## src/rtl/vga_axil_regfile.sv

```systemverilog
// vga_axil_regfile: AXI4-Lite register bank for the VGA core.
// Register contents are exposed flat on regs_o for the video datapath.
module vga_axil_regfile #(
  parameter int ADDR_W  = 32,
  parameter int DATA_W  = 32,
  parameter int REG_NUM = 4
) (
  input  logic                      clk,
  input  logic                      arst_n,
  input  logic [ADDR_W-1:0]         awaddr,
  input  logic                      awvalid,
  output logic                      awready,
  input  logic [DATA_W-1:0]         wdata,
  input  logic [DATA_W/8-1:0]       wstrb,
  input  logic                      wvalid,
  output logic                      wready,
  output logic [1:0]                bresp,
  output logic                      bvalid,
  input  logic                      bready,
  input  logic [ADDR_W-1:0]         araddr,
  input  logic                      arvalid,
  output logic                      arready,
  output logic [DATA_W-1:0]         rdata,
  output logic [1:0]                rresp,
  output logic                      rvalid,
  input  logic                      rready,
  output logic [REG_NUM*DATA_W-1:0] regs_o
);

  localparam int IDX_W  = (REG_NUM > 1) ? $clog2(REG_NUM) : 1;
  localparam int STRB_W = DATA_W / 8;
  localparam logic [ADDR_W-1:0] LIMIT = ADDR_W'(REG_NUM * 4);
  localparam logic [1:0] OKAY   = 2'b00;
  localparam logic [1:0] SLVERR = 2'b10;

  logic                alive_q;
  logic                aw_held_q, aw_held_d;
  logic [ADDR_W-1:0]   aw_addr_q, aw_addr_d;
  logic                w_held_q, w_held_d;
  logic [DATA_W-1:0]   w_data_q, w_data_d;
  logic [STRB_W-1:0]   w_strb_q, w_strb_d;
  logic                bvalid_q, bvalid_d;
  logic [1:0]          bresp_q, bresp_d;
  logic                rvalid_q, rvalid_d;
  logic [1:0]          rresp_q, rresp_d;
  logic [DATA_W-1:0]   rdata_q, rdata_d;
  logic [DATA_W-1:0]   regs_q [REG_NUM];
  logic [DATA_W-1:0]   regs_d [REG_NUM];

  logic aw_hs, w_hs, ar_hs, b_hs, r_hs, commit;
  logic wr_ok, rd_ok;
  logic [IDX_W-1:0] wr_idx, rd_idx;

  function automatic logic dec_ok(input logic [ADDR_W-1:0] a);
    return (a[1:0] == 2'b00) && (a < LIMIT);
  endfunction

  function automatic logic [IDX_W-1:0] dec_idx(input logic [ADDR_W-1:0] a);
    return a[2 +: IDX_W];
  endfunction

  // Readies come only from flops, so no valid->ready path exists.
  assign awready = alive_q & ~aw_held_q & ~bvalid_q;
  assign wready  = alive_q & ~w_held_q & ~bvalid_q;
  assign arready = alive_q & ~rvalid_q;

  assign aw_hs  = awvalid & awready;
  assign w_hs   = wvalid & wready;
  assign ar_hs  = arvalid & arready;
  assign b_hs   = bvalid_q & bready;
  assign r_hs   = rvalid_q & rready;
  assign commit = aw_held_q & w_held_q;

  assign wr_ok  = dec_ok(aw_addr_q);
  assign wr_idx = dec_idx(aw_addr_q);
  assign rd_ok  = dec_ok(araddr);
  assign rd_idx = dec_idx(araddr);

  always_comb begin
    aw_held_d = aw_held_q;
    aw_addr_d = aw_addr_q;
    w_held_d  = w_held_q;
    w_data_d  = w_data_q;
    w_strb_d  = w_strb_q;
    bvalid_d  = bvalid_q;
    bresp_d   = bresp_q;
    regs_d    = regs_q;
    if (commit) begin
      aw_held_d = 1'b0;
      w_held_d  = 1'b0;
      bvalid_d  = 1'b1;
      bresp_d   = wr_ok ? OKAY : SLVERR;
      if (wr_ok) begin
        for (int b = 0; b < STRB_W; b++) begin
          if (w_strb_q[b]) regs_d[wr_idx][8*b +: 8] = w_data_q[8*b +: 8];
        end
      end
    end else if (b_hs) begin
      bvalid_d = 1'b0;
    end
    if (aw_hs) begin
      aw_held_d = 1'b1;
      aw_addr_d = awaddr;
    end
    if (w_hs) begin
      w_held_d = 1'b1;
      w_data_d = wdata;
      w_strb_d = wstrb;
    end
  end

  // Reads sample regs_q, so a same-cycle commit is not yet visible.
  always_comb begin
    rvalid_d = rvalid_q;
    rresp_d  = rresp_q;
    rdata_d  = rdata_q;
    if (ar_hs) begin
      rvalid_d = 1'b1;
      rresp_d  = rd_ok ? OKAY : SLVERR;
      rdata_d  = rd_ok ? regs_q[rd_idx] : '0;
    end else if (r_hs) begin
      rvalid_d = 1'b0;
    end
  end

  always_ff @(posedge clk or negedge arst_n) begin
    if (!arst_n) begin
      alive_q   <= 1'b0;
      aw_held_q <= 1'b0;
      aw_addr_q <= '0;
      w_held_q  <= 1'b0;
      w_data_q  <= '0;
      w_strb_q  <= '0;
      bvalid_q  <= 1'b0;
      bresp_q   <= OKAY;
      rvalid_q  <= 1'b0;
      rresp_q   <= OKAY;
      rdata_q   <= '0;
      for (int i = 0; i < REG_NUM; i++) regs_q[i] <= '0;
    end else begin
      alive_q   <= 1'b1;
      aw_held_q <= aw_held_d;
      aw_addr_q <= aw_addr_d;
      w_held_q  <= w_held_d;
      w_data_q  <= w_data_d;
      w_strb_q  <= w_strb_d;
      bvalid_q  <= bvalid_d;
      bresp_q   <= bresp_d;
      rvalid_q  <= rvalid_d;
      rresp_q   <= rresp_d;
      rdata_q   <= rdata_d;
      for (int i = 0; i < REG_NUM; i++) regs_q[i] <= regs_d[i];
    end
  end

  assign bvalid = bvalid_q;
  assign bresp  = bresp_q;
  assign rvalid = rvalid_q;
  assign rresp  = rresp_q;
  assign rdata  = rdata_q;

  for (genvar g = 0; g < REG_NUM; g++) begin : g_out
    assign regs_o[g*DATA_W +: DATA_W] = regs_q[g];
  end

endmodule

```

## config.mk

```make
export PLATFORM = ihp-sg13g2
export DESIGN_NAME = vga_axil_regfile
export DESIGN_NICKNAME = d
export VERILOG_FILES = /design/src/rtl/vga_axil_regfile.sv
export SDC_FILE = /design/constraint.sdc
export NUM_CORES = 1
export LEC_CHECK = 0
export ABC_AREA = 1
export BUFFER_PORTS_ARGS = -buffer_cell sg13g2_buf_2
export CAP_MARGIN = 5
export CORE_UTILIZATION = 50
export CTS_CLUSTER_SIZE = 6
export DETAILED_ROUTE_END_ITERATION = 10
export PLACE_DENSITY = 0.8
export REMOVE_ABC_BUFFERS = 1
export SKIP_LAST_GASP = 1
export SLEW_MARGIN = 5
export SYNTH_ARGS = -nofsm -noshare
export SYNTH_HDL_FRONTEND = slang
export SYNTH_SLANG_ARGS = --single-unit
```

## constraint.sdc

```tcl
create_clock -name clk -period 1.2 [get_ports clk]
set_input_delay 0.06 -clock clk [delete_from_list [all_inputs] [get_ports clk]]
set_output_delay 0.06 -clock clk [all_outputs]
set_load 0.03 [all_outputs]
```

=== Yosys cells after proc, flatten, opt, wreduce, memory -nomap -nowiden ===
Cells that the tools add are included.

* Input port bits: 107
* Word-level logic and storage cells: 82
* Bits in registers: 237
* Output and inout bits: 169

* Magnitude comparators: 5
* Reductions and logical operators: 10
* Muxes and demuxes: 35
* Bitwise operators: 17

{| class="wikitable"
|+ Operators with widths
! kind !! count
|-
| $mux 128 || 10
|-
| $bwmux 128 || 4
|-
| $demux 32 s2 || 4
|-
| $mux 32 || 4
|-
| $bmux 32 s2 || 1
|-
| $lt 32x5->1 const B || 2
|-
| $mux 24 || 1
|-
| $mux 16 || 1
|-
| $and 1x1->1 || 11
|-
| $mux 8 || 1
|-
| $reduce_bool 2->1 || 4
|-
| $mux 1 || 7
|-
| $ge 3x3->1 const B || 2
|-
| $not 2->3 || 2
|-
| $logic_not 2->1 || 2
|-
| $mux 2 || 2
|-
| $not 1->1 || 4
|-
| $logic_and 1x1->1 || 3
|-
| $lt 3x1->1 const B || 1
|-
| $reduce_and 2->1 || 1
|}

=== Longest topological paths before layout ===
Gate-level depths: netlist of the first run.

* Word-level depth: 19
* Mapped depth: 12
* Mapped depth without buffers: 9

=== Least setup slack after synthesis of the first run ===
Ideal clock, no wire load.

* Path type: reg-to-reg
* Start: reg bvalid_q (netlist: bvalid)
* End: reg w_data_q[24]
* Stages on the path, launching flop included: 6
* Path slack: -0.091 ns
* Setup time: 0.118 ns
* Arrival time: 1.172 ns
* Cell sequence: dfrbpq_1 -> nor3_1 -> nand2_1 -> buf_4 -> buf_2 -> mux2_1

* Cells in the longest elaborated chain, start to end: 3

{| class="wikitable"
|+ Ends and longest elaborated chain
! element !! RTL line !! text
|-
| start: declaration || 42 || <nowiki>logic bvalid_q, bvalid_d;</nowiki>
|-
| start signal: assignment || 147 || <nowiki>bvalid_q <= bvalid_d;</nowiki>
|-
| $not 1->1 || 64 || <nowiki>assign wready = alive_q & ~w_held_q & ~bvalid_q;</nowiki>
|-
| $and 1x1->1 || 64 ||
|-
| via wready || 16 || <nowiki>output logic wready,</nowiki>
|-
| $and 1x1->1 || 68 || <nowiki>assign w_hs = wvalid & wready;</nowiki>
|-
| end signal: assignment || 145 || <nowiki>w_data_q <= w_data_d;</nowiki>
|-
| end: declaration || 40 || <nowiki>logic [DATA_W-1:0] w_data_q, w_data_d;</nowiki>
|}

The timed path passes the listed nets, and every way through them passes these cells.
A chain may end at the register's enable or synchronous reset.

=== Final worst setup path of the first run ===
* Start: reg aw_addr_q[7]
* End: reg regs_q (netlist bit regs_o[32])

* Cells in the longest elaborated chain, start to end: 3

{| class="wikitable"
|+ Ends and longest elaborated chain
! element !! RTL line !! text
|-
| start: declaration || 38 || <nowiki>logic [ADDR_W-1:0] aw_addr_q, aw_addr_d;</nowiki>
|-
| start signal: assignment || 143 || <nowiki>aw_addr_q <= aw_addr_d;</nowiki>
|-
| $lt 32x5->1 || 55 || <nowiki>return (a[1:0] == 2'b00) && (a < LIMIT);</nowiki>
|-
| $logic_and 1x1->1 || 55 ||
|-
| $reduce_and 2->1 (no line) || - ||
|-
| end: declaration || 47 || <nowiki>logic [DATA_W-1:0] regs_q [REG_NUM];</nowiki>
|}

No other way between the ends.

==> flow_results.org, run 1 <==
** Synth
- Most instantiated library cell after synthesis :: nand2_1
- By area, the combinational part of the netlist is dominated by simple AND/OR/NAND/NOR gates.
- Top FF cell, synth :: dfrbpq_1
- A synthesized cell averages around 17 um2.
- Post-synth cell types :: 28
- Ranked by instance count, the synthesized netlist is headed by nand2_1 (373), dfrbpq_1 (235), nand4_1 (132), a21oi_1 (68), nand2_2 (67).
- Sequential cells were found to cover between 50% and 60% of the synthesized design area.
- Summing the areas of all compound-gate instances in the mapped netlist gives 5.46% of the synthesized area.
- The portion of synthesized area spent on multiplexers is about 5.7%.
- Fraction of synthesized cell area taken by the top area cell type :: between 50% and 60%
- In the synthesized netlist, the number of instances is between 1000 and 1500.
- For this run, the number of Yosys warnings is 1.
- After Yosys synthesis, XOR and XNOR cells account for 0% of the synthesized area.
- Of the total synthesized cell area, the portion taken by AND, OR, NAND and NOR gates is 26.9%.
- Largest area contributor in the netlist :: dfrbpq_1
- The synthesized design contains between 200 and 250 register bits.
- The synthesized netlist occupies a cell area of ~21000 um2.
- By area the synthesized netlist is led by dfrbpq_1 (56%), nand2_1 (13%), nand4_1 (7.0%), mux2_1 (5.7%), nand2_2 (3.5%).

** Clock tree
- CTS tree :: done
- In this run, CTS created clock tree buffers numbering 49.
- The clock passes through at most 3 buffers.
- Clk root buf :: buf_8
- The tree built by TritonCTS fans out to 235 sinks.
- In this run the number of H-tree levels came out at 3.
- Clock latency of the later-clocked register in the worst-skew pair :: ~0.30 ns
- Clock-pin slew was measured on the worst setup and hold paths at 0.03 ns.

** Pwr
- The internal portion of the total power is 19400 uW.
- Net switching is 21.6% of the power.
- For this design the total switching power over the nets is 5320 uW.
- Leak Pwr :: about 1.0 uW
- IR analysis of the VDD net gives a maximum drop of just over 0.06 V.
- Fraction of power consumed by the clock network :: between 30% and 40%
- Power density over the cells :: about 880 nW/um2
- Combinational cells account for around 15% of the total power.
- Fraction of power consumed by sequential logic :: between 50% and 60%

** Timing
- Number of max-slew violations in the final report :: 0
- Worst clock skew :: 0.00918 ns
- Max Freq :: between 0.8 and 0.9 GHz
- The number of hold violations in the final report was 0.
- Final setup vio count :: 32
- Slew Limit Headroom :: between 80% and 90%
- Final hold analysis gives a worst-case slack of between 0.03 and 0.04 ns.
- Setup repair after global routing could not meet its margin everywhere.
- At the pin with the least slew margin, the transition time is about 0.31 ns.
- Clock period minus final worst setup slack :: 1.24 ns
- After layout, the worst setup slack is -0.0408 ns.
- Share of the clock period used by the worst path after layout :: 103%
- Max-fanout violation count :: 0

** Setup path
- Largest stage delay on the critical path :: 0.19 ns
- The critical path starts at aw_addr_q[7].
- The worst setup path is captured at a flop.
- Grouping stages by cell kind, the critical path spends the most delay in simple AND/OR/NAND/NOR gates.
- In this run the register-to-register setup slack is -0.04 ns.
- The worst setup path is of the flop to flop kind.
- Depth of the worst register-to-register path :: 11
- Nature of the critical path startpoint :: flop
- Walking the worst path, the cells encountered are nor2_1 -> nand2_1 -> nor2_2 -> nand2_2 -> nor2_2 -> buf_8 -> buf_1 -> buf_8 -> buf_2 -> nand4_1 -> nand2_2.
- Critical path arrival :: 1.42 ns
- Worst R2R Start :: aw_addr_q[7]
- STA puts the critical path data required time at between 1 and 1.5 ns.
- R2R Path End :: regs_o[32]
- Crit path max-delay cell type :: dfrbpq_1
- The number of buffers and inverters on the critical path is 4.
- In this run the worst path has a maximum fanout of 8.

** Route
- Vias :: 11083
- Number of DRC violations after detailed-routing iteration 0 :: 930
- After detailed routing, the number of vias per cell comes to 6.42.
- Post-detailed-route count of antenna-violating nets :: 0
- The first detailed-routing pass ran for 5 iterations.
- Dividing the detail-routed wire length by the instance count gives 32.4 um.
- After detailed routing, the number of remaining DRC violations is 0.
- Final wirelength :: ~56000 um

** Cells and area
- Final #Nets :: roughly 1800
- After filler insertion, the fill cell instance count of the layout stands at 1734.
- N_diodes :: 0
- In the final layout, flip-flops and latches occupy about 12000 um2.
- Area of the multi-input gates :: 8010 um2
- Area growth, synth to finish :: 36.1%
- The post-route netlist has between 30% and 40% of its cells at a drive strength greater than 1.
- Post-route cell area :: ~28000 um2

** GRT
- Metal3 demand-to-capacity share in global routing :: 18.2%
- Global routing consumed, on the Metal2 layer, roughly a third of the routing resources.
- GR peak layer :: Metal2
- GRT Util Overall :: between 10% and 20%
- Total overflow reported by the global router :: 0
- Global routing consumed, on the Metal4 layer, ~1.1% of the routing resources.
- The first global-routing pass estimated ~82000 um of wire.
- Largest net degree at the start of global routing :: 9
- The initial antenna violation count was 0.
- Number of global-route vias before repair :: about 11000

** Floorplan
- The total area inside the core boundary comes to ~41000 um2.
- Number of top-level pins :: roughly 280
- The initialized floorplan defines between 50 and 60 standard-cell rows.
- The flow inserted 0 tap cells.
- Die area :: approximately 57000 um2
- From bottom edge to top edge, the die measures ~240 um.
- Chip width :: between 200 and 250 um
- Effective utilization at floorplan :: 50.8%

** Placement
- DPL Wire Length :: between 40000 and 50000 um
- Summing all placed instances gives a cell area of ~24000 um2.
- Final weighted congestion in routability-driven placement :: between 0.5 and 0.6
- Before CTS, the worst setup slack after placement is -0.0548 ns.
- Buffers added on ports :: ~270

** Status
- The run finished, with violations left.
- The final reports fail on negative setup slack.

** Worst hold path
- In this run the worst hold path is classified as input pin to async pin.

** Job
- Max_cap viols :: 0
layout make-up:
type,instances,share of cell area [%]
Sequential cell,235,41.1
Tie cell,3,0.0777
Clock buffer,49,7.23
Inverter,22,0.466
Multi-Input combinational cell,819,28.6
Timing Repair Buffer,596,22.5
Clock inverter,2,0.0582
placed cells by master (no fill, tap or decap), types with 21 or more instances in the layout:
| cell type | n |
|---|---|
| nand2_1 | 347 |
| buf_2 | 319 |
| dfrbpq_1 | 224 |
| buf_1 | 143 |
| nand4_1 | 132 |
| nand2_2 | 93 |
| dlygate4sd3_1 | 70 |
| a21oi_1 | 68 |
| mux2_1 | 65 |
| buf_16 | 43 |
| buf_4 | 39 |
| a221oi_1 | 31 |
| buf_8 | 31 |
| nor2_2 | 23 |
| nor2_1 | 21 |
how the worst max path moves through the flow:
stage	end	slack [ns]	cells past startpoint
after floorplan	regs_o[32]	-1.33	9
after global placement	regs_o[81]	-0.02	11
after detailed placement	regs_o[117]	-0.05	11
after CTS	regs_o[1]	0.0004	11
after global routing	regs_o[71]	-0.12	11
final	regs_o[32]	-0.04	11
kinds of logic (layout without fill, tap and decap cells):
kind of cell,Yosys count,in the layout
AND/OR/NAND/NOR,649,649
flip-flops,235,235
buffers and inverters,123,669
AO/OA/AOI/OAI,105,105
multiplexers,65,65
other,2,3
stage by stage:
step           power [uW]  setup TNS [ns]  util (%)  std cells
2_1_floorplan       14500         -212.56         -       1079
3_3_place_gp        16100          -0.315      60.3       1599
3_5_place_dp        16300           -1.23      60.4       1601
4_1_cts             24400               0      68.5       1723
5_1_grt             25300           -9.17      69.1       1726
6_report            24700          -0.369      69.1       1726
flip-flops by register name (all words and copies together), names as in the netlist, 4 cells and up:
name	flops
rdata	32
w_strb_q	4
w_data_q	32
regs_o	128
aw_addr_q	32
power groups by stage:
stage | logic (uW) | clock network [uW] | registers [uW]
finish | 3670 | 7900 | 13100
global placement | 3160 | 0 | 13000
CTS | 3480 | 7890 | 13000
floorplan | 1480 | 0 | 13000
global route | 3920 | 8230 | 13200
detailed placement | 3260 | 0 | 13000
routing by layer:
layer,part of all wire [%],wire length (um)
Metal5,0.027,15
Metal3,41,22900
Metal4,7.1,3950
Metal2,52,29100
what timing repair did:
| action | in CTS | in global routing |
|---|---|---|
| hold endpoints to repair | 70 | 0 |
| pin swaps | 5 | 17 |
| endpoints found under the setup margin | 90 | 187 |
| hold buffers | 70 | 0 |
| cloned | 0 | 0 |
| gates resized for setup | 24 | 66 |
| setup buffers | 1 | 5 |
(Power assumes the default switching activity.)
==> run 2, diff against run 1 <==
--- a/config.mk
+++ b/config.mk
@@ -6,13 +6,12 @@
 export NUM_CORES = 1
 export LEC_CHECK = 0
 export ABC_AREA = 1
-export BUFFER_PORTS_ARGS = -buffer_cell sg13g2_buf_2
+export BUFFER_PORTS_ARGS = -buffer_cell sg13g2_buf_4
 export CAP_MARGIN = 5
 export CORE_UTILIZATION = 50
 export CTS_CLUSTER_SIZE = 6
 export DETAILED_ROUTE_END_ITERATION = 10
 export PLACE_DENSITY = 0.8
-export REMOVE_ABC_BUFFERS = 1
 export SKIP_LAST_GASP = 1
 export SLEW_MARGIN = 5
 export SYNTH_ARGS = -nofsm -noshare
==> run 2 against run 1 <==
Effect of this change:
- final cell count down 1.1%
- worst hold slack gained 0.032 ns
- clock power about the same
- sequential share of layout area fell by 2.0 points
- register-to-register slack lost 0.07 ns
- wire length increased by 2.0%
- design area increased by 5.1%
- die area stayed put
- the flow still finishes with violations (negative setup slack)
- power down 0.22%
- combinational power down 3%
- fmax is 5.7% lower
==> flow_results.org, run 2 (synthesized netlist as in run 1, its figures left out) <==
** Status
- Status: finished with violations (unchanged).
- Violations in the final reports: negative setup slack (unchanged).

** Setup path
- The critical path depth in cells is 11 (unchanged).
- The highest-delay cell along the critical path is dfrbpq_1 (unchanged).
- The type of destination of the critical path is a flop (unchanged).
- Critical path arrival :: 1.48 ns (was 1.42 ns)
- The buffering stage count on the worst path with inverters included is 3 (was 4).
- The path type of the worst setup path is flop to flop (unchanged).
- Cell repeated most along the worst path :: nor2_2
- Depth of the worst register-to-register path :: 11 (unchanged)
- The type of element launching the critical path is a flop (unchanged).
- Largest stage delay on the critical path :: 0.20 ns (was 0.19 ns)
- Critical-path cell list: nor2_2 -> nand2_2 -> nor2_2 -> nand2_2 -> nor2_2 -> buf_8 -> buf_16 -> nand3_1 -> buf_2 -> nand2_1 -> nand2_1 (was nor2_1 -> nand2_1 -> nor2_2 -> nand2_2 -> nor2_2 -> buf_8 -> buf_1 -> buf_8 -> buf_2 -> nand4_1 -> nand2_2).
- Largest driver fanout on the critical path :: 8 (unchanged)
- Req. time, crit path :: 1.37 ns (was 1.38 ns)
- The kind of cell with the highest combined delay on the critical path is simple AND/OR/NAND/NOR gates (unchanged).

** Timing
- Worst clock skew :: 0.00744 ns (was 0.00918 ns)
- The slew at the pin closest to its max-slew limit was 0.288 ns (was 0.314 ns).
- The period utilization is 110% (was 103%).
- RSZ-0062 raised after global routing :: true (unchanged)
- Fin worst setup slack :: -0.116 ns (was -0.0408 ns)
- The max-slew violation count is 0 (unchanged).
- The worst slew margin relative to its limit was 88.5% (was 87.5%).
- The number of max-fanout violations in the final report was 0 (unchanged).
- Total count of hold-check failures in the final report :: 0 (unchanged)
- The post-route minimum period came to 1.32 ns (was 1.24 ns).
- Max Freq :: 0.760 GHz (was 0.806 GHz)
- The final number of setup-violating endpoints was 113 (was 32).
- The worst hold slack across all endpoints was 0.0709 ns (was 0.0388 ns).

** Clock tree
- The CTS tree is done (unchanged).
- Clock latency of the later-clocked register in the worst-skew pair :: 0.30 ns (about the same)
- Clk root buf :: buf_8 (unchanged)
- The clock-pin slew of the registers on the worst-case setup and hold paths is 0.02 ns (was 0.03 ns).
- Total clock sinks :: 235 (unchanged)
- The deepest clock path buffer count came to 3 (unchanged).
- Number of buffers created by CTS :: 49 (unchanged)
- The total number of H-tree levels came to 3 (unchanged).

** Floorplan
- The die span in x is 238 um (unchanged).
- Tapcell Cnt :: 0 (unchanged)
- Die area :: 56700 um2 (unchanged)
- Effective utilization at floorplan :: 50.8% (unchanged)
- The area of the core was 40600 um2 (unchanged).
- Number of top-level pins :: 276 (unchanged)
- The number of cell rows is 53 (unchanged).
- The die height is 238 um (unchanged).

** Cells and area
- The number of flip-flops in the largest register was 128 (unchanged).
- Most common library cell in the layout ignoring fill and taps :: nand2_1 (unchanged)
- Final #Nets :: 1814 (was 1833)
- Area of the multi-input gates :: 8160 um2 (was 8010 um2)
- Post-layout utilization of the core :: 72.6% (was 69.1%)
- Post-route cell area :: 29500 um2 (was 28000 um2)
- Share of post-route cells with drive strength above 1 :: 34.4% (was 33.0%)
- N_diodes :: 0 (unchanged)
- The growth of design area from synthesis to finish was 43.0% (was 36.1%).
- Final instance count without filler cells :: 1707 (was 1726)
- The filler cell count in the final layout is 1637 (was 1734).
- Register Area :: 11500 um2 (about the same)
- Commonest cells after routing, fill and taps aside :: nand2_1 (309), buf_4 (295), dfrbpq_1 (226) (was nand2_1 (347), buf_2 (319), dfrbpq_1 (224))

** Route
- Number of remaining DRC errors :: 0 (unchanged)
- The number of iterations in the first detailed-routing pass came to 5 (unchanged).
- Vias :: 10973 (was 11083)
- The wire length on Metal3 is 23600 um (was 22900 um).
- The length of routed Metal4 wiring came to 3510 um (was 3950 um).
- Highest routing layer actually used :: Metal5 (unchanged)
- Post-detailed-route count of antenna-violating nets :: 0 (unchanged)
- The post-detailed-routing wire length came to 57100 um (was 56000 um).
- Routed Metal2 length :: 29900 um (was 29100 um)
- Detail-routed via count per cell :: 6.43 (was 6.42)
- The number of DRC markers after the initial detailed-route iteration is 898 (was 930).
- Routed len/inst :: 33.4 um (was 32.4 um)

** GRT
- Number of antenna violations at the first check in global routing :: 1 (was 0)
- The wire length of the first global-routing pass was 84200 um (was 82500 um).
- The via count of the first global-routing pass is 10841 (was 10743).
- The pin count of the biggest net entering global routing is 9 (unchanged).
- GRT Util Overall :: 12.8% (was 12.5%)
- The remaining global-route overflow came to 0 (unchanged).

** Placement
- The global placer's final weighted congestion was 0.580 (was 0.576).
- The standard cell area after detailed placement is 25600 um2 (was 24500 um2).
- DPL Wire Length :: 40500 um (was 40000 um)
- The port buffer count is 273 (unchanged).
- The number of cells in the design after placement is 1573 (was 1601).
- The worst slack at placement was -0.0530 ns (was -0.0548 ns).

** Worst hold path
- Worst Hold Path Cells :: 5
- The kind of path behind the tightest hold check is input pin to flop (was input pin to async pin).

** Pwr
- Power density over the cells :: 835 nW/um2 (was 880 nW/um2)
- The static leakage is 1.00 uW (was 1.05 uW).
- The worst vdd rail ir drop came to 0.0136 V (was 0.0621 V).

** Job
- Max_cap viols :: 0 (unchanged)
## run 2: worst reg2reg max path: cells and delay by family (launching register included)
kind,cells,stage delay [ns]
flops,1,0.20
simple gates,8,0.66
buf+inv,3,0.35
## run 2: worst paths after layout
| kind | start | end | slack (ns) |
|---|---|---|---|
| min in group asynchronous | arst_n | regs_o[59] | 0.12 |
| max reg2reg | aw_addr_q[9] | regs_o[52] | -0.12 |
| max | aw_addr_q[9] | regs_o[52] | -0.12 |
| min | araddr[19] | rdata[31] | 0.07 |
| min reg2reg | rdata[11] | rdata[11] | 0.29 |
| max in group asynchronous | arst_n | aw_addr_q[25] | 0.61 |
## run 2: cell type report
class                           instances  share of cell area, %
Timing Repair Buffer                  577                   25.7
Clock inverter                          2                 0.0554
Inverter                               22                  0.437
Multi-Input combinational cell        819                   27.7
Clock buffer                           49                   6.88
Sequential cell                       235                   39.1
Tie cell                                3                 0.0739
## run 2: power by group
part / internal [uW] / total (uW) / switching (uW)
logic: 1610 / 3550 / 1940
clock network: 5380 / 7920 / 2540
registers: 12300 / 13100 / 892
## run 2: layer usage
| metal | up-vias | track usage (%) |
|---|---|---|
| Metal1 | 5296 | - |
| Metal5 | - | 0 |
| Metal4 | 4 | 0.685 |
| Metal2 | 5162 | 33.4 |
| Metal3 | 511 | 18.7 |
## run 2: metrics by stage
step | setup TNS [ns] | total power, uW
CTS | 0 | 24300
detailed placement | -1.99 | 16100
floorplan | 0 | 14700
global route | -12.54 | 25300
global placement | -0.219 | 16000
finish | -5.32 | 24600
## run 2: what timing repair did
action / in CTS / in global routing
pin swaps: 9 / 21
endpoints found under the setup margin: 112 / 152
gates cloned: 0 / 0
setup buffers: 11 / 4
resized for setup: 27 / 98
endpoints found under the hold margin: 70 / 0
hold buffers: 70 / 0
==> run 3, diff against run 2 <==
--- a/config.mk
+++ b/config.mk
@@ -8,6 +8,7 @@
 export ABC_AREA = 1
 export BUFFER_PORTS_ARGS = -buffer_cell sg13g2_buf_4
 export CAP_MARGIN = 5
+export CORE_ASPECT_RATIO = 1.75
 export CORE_UTILIZATION = 50
 export CTS_CLUSTER_SIZE = 6
 export DETAILED_ROUTE_END_ITERATION = 10
==> run 3 against run 2 <==
Effect of this change:
- the flow still finishes with violations (negative setup slack)
- design area is 1.1% higher
- register-to-register slack worse by 0.02 ns
- flip-flop and latch count unchanged
- non-clock buffer count rose by 16
- global-route usage decreased by 0.13 points
- largest power group unchanged
- highest routed layer unchanged
==> flow_results.org, run 3 (synthesized netlist as in run 1, its figures left out) <==
** Status
- Status :: finished with violations (unchanged)
- Violations in the final reports :: negative setup slack (unchanged)

** Timing
- The worst hold slack across all endpoints was 0.0606 ns (was 0.0709 ns).
- The slew at the pin closest to its max-slew limit came to 0.246 ns (was 0.288 ns).
- The post-route minimum period was 1.33 ns (was 1.32 ns).
- The period utilization is 111% (was 110%).
- The setup clock skew after layout came to 0.0108 ns (was 0.00744 ns).
- Max Freq :: 0.750 GHz (was 0.760 GHz)
- Fin worst setup slack :: -0.133 ns (was -0.116 ns)
- RSZ-0062 raised after global routing: true (unchanged).
- Number of max-slew violations in the final report :: 0 (unchanged)
- The worst slew margin relative to its limit was 90.2% (was 88.5%).
- Total negative slack :: -8.66 ns (was -5.32 ns)
- Total count of hold-check failures in the final report :: 0 (unchanged)
- The final number of setup-violating endpoints came to 126 (was 113).
- The number of max-fanout violations in the final report is 0 (unchanged).

** Cells and area
- The antenna diode count came to 0 (unchanged).
- The final instance count without filler cells was 1723 (was 1707).
- Area growth, synth to finish :: 44.5% (was 43.0%)
- The number of flip-flops in the largest register came to 128 (unchanged).
- Commonest cells after routing, fill and taps aside: nand2_1 (310), buf_4 (295), dfrbpq_1 (228) (was nand2_1 (309), buf_4 (295), dfrbpq_1 (226)).
- Most common library cell in the layout ignoring fill and taps :: nand2_1 (unchanged)
- The share of final-layout standard cells stronger than drive strength 1 is 34.6% (was 34.4%).
- Number of fill cells :: 1586 (was 1637)
- Final #Nets :: 1830 (was 1814)
- Post-route cell area :: 29800 um2 (was 29500 um2)

** Route
- The average vias per placed instance is 6.45 (was 6.43).
- Number of remaining DRC errors :: 0 (unchanged)
- Post-detailed-route count of antenna-violating nets :: 0 (unchanged)
- The number of iterations in the first detailed-routing pass was 5 (unchanged).
- The post-detailed-routing wire length is 56700 um (was 57100 um).
- The final routed wire length divided by cell count is 32.9 um (was 33.4 um).
- Number of DRC violations after detailed-routing iteration 0 :: 913 (was 898)
- Vias :: 11111 (was 10973)

** Worst hold path
- The kind of path behind the tightest hold check is input pin to flop (unchanged).

** GRT
- The initial antenna violation count came to 0 (was 1).
- GRT Util Overall :: 12.7% (was 12.8%)
- Number of global-route vias before repair :: 10635 (was 10841)
- Total overflow reported by the global router :: 0 (unchanged)
- Largest net degree at the start of global routing :: 9 (unchanged)
- Wire length of the first global-routing pass :: 82500 um (was 84200 um)

** Pwr
- The worst vdd rail ir drop came to 0.0189 V (was 0.0136 V).
- The static leakage is 0.990 uW (was 1.00 uW).
- Power density over the cells :: 831 nW/um2 (was 835 nW/um2)

** Placement
- Cell area after placement :: 25900 um2 (was 25600 um2)
- Buffers added on ports :: 273 (unchanged)
- Final weighted congestion in routability-driven placement :: 0.542 (was 0.580)
- Placed instance count :: 1593 (was 1573)
- DPL Wire Length :: 41300 um (was 40500 um)
- The worst slack at placement is -0.100 ns (was -0.0530 ns).

** Floorplan
- The die height was 304 um (was 238 um).
- Effective utilization at floorplan :: 50.9% (was 50.8%)
- The number of cell rows came to 70 (was 53).
- The area enclosed by the die boundary came to 57200 um2 (was 56700 um2).
- Tapcell Cnt :: 0 (unchanged)
- Core ar. :: 40500 um2 (was 40600 um2)
- Number of top-level pins :: 276 (unchanged)
- Chip width :: 188 um (was 238 um)

** Clock tree
- The clock-pin slew of the registers on the worst-case setup and hold paths came to 0.02 ns (about the same).
- Htree depth :: 3 (unchanged)
- The latest clock arrival within the worst-skew pair was 0.31 ns (was 0.30 ns).
- The number of buffers added by the clock tree synthesis step came to 49 (unchanged).
- CTS tree :: done (unchanged)
- Total clock sinks :: 235 (unchanged)
- Max clock buf depth :: 3 (unchanged)
- Clk root buf :: buf_8 (unchanged)

** Setup path
- The path type of the worst setup path is flop to flop (unchanged).
- The data arrival time of the critical path is 1.51 ns (was 1.48 ns).
- The largest fanout of any net on the critical path came to 7 (was 8).
- The type of destination of the critical path was a flop (unchanged).
- The type of element launching the critical path was a flop (unchanged).
- The required time of the critical path was 1.38 ns (was 1.37 ns).

** Job
- Max_cap viols :: 0 (unchanged)
## run 3: cell type report
class	instances	area, um2	share of cell area, %
Clock buffer	49	2030	6.81
Multi-Input combinational cell	819	8160	27.4
Timing Repair Buffer	593	7910	26.6
Clock inverter	2	16.3	0.0548
Tie cell	3	21.8	0.0731
Sequential cell	235	11500	38.7
Inverter	22	127	0.426
## run 3: power breakdown
| part | internal, uW | total [uW] | switching, uW |
|---|---|---|---|
| Clock | 5380 | 7900 | 2520 |
| Sequential | 12200 | 13100 | 832 |
| Combinational | 1800 | 3770 | 1970 |
## run 3: final timing paths
check	start	to	slack, ns	depth (start not counted)
worst max-delay path	aw_addr_q[12]	regs_o[55]	-0.13	12
worst min-delay path	wvalid	w_held_q	0.06	4
worst max register to register	aw_addr_q[12]	regs_o[55]	-0.13	12
worst min register to register	rdata[3]	rdata[3]	0.29	2
max in group asynchronous	arst_n	w_data_q[1]	0.63	3
min in group asynchronous	arst_n	w_data_q[14]	0.10	2
## run 3: critical path, stage by stage (launching register included)
cell and delay (ns):
dfrbpq_1 0.20, nor2_2 0.11, nand2_2 0.08, nor2_2 0.08
nand2_2 0.07, nor2_2 0.12, buf_2 0.11, buf_8 0.08
nand3_1 0.10, buf_1 0.10, buf_2 0.09, nand2_2 0.03
nand2_1 0.04
## run 3: per-layer routing
layer	vias up	wire length (um)	track usage [%]
Metal2	5187	31800	36.4
Metal3	581	20200	15.6
Metal1	5337	-	-
Metal5	-	17	0
Metal4	6	4700	1.17
## run 3: stage by stage
| step | total power (uW) | util, % |
|---|---|---|
| after floorplan | 14700 | - |
| after global placement | 16200 | 63.9 |
| after detailed placement | 16400 | 63.9 |
| after CTS | 24500 | 72.3 |
| after global routing | 25500 | 73.5 |
| final | 24700 | 73.5 |
## run 3: timing repair
action	4_1_cts	5_1_grt
pin swaps	6	19
setup buffers	4	8
endpoints found under the hold margin	70	0
setup endpoints to repair	117	178
hold buffers	70	0
resized for setup	47	81
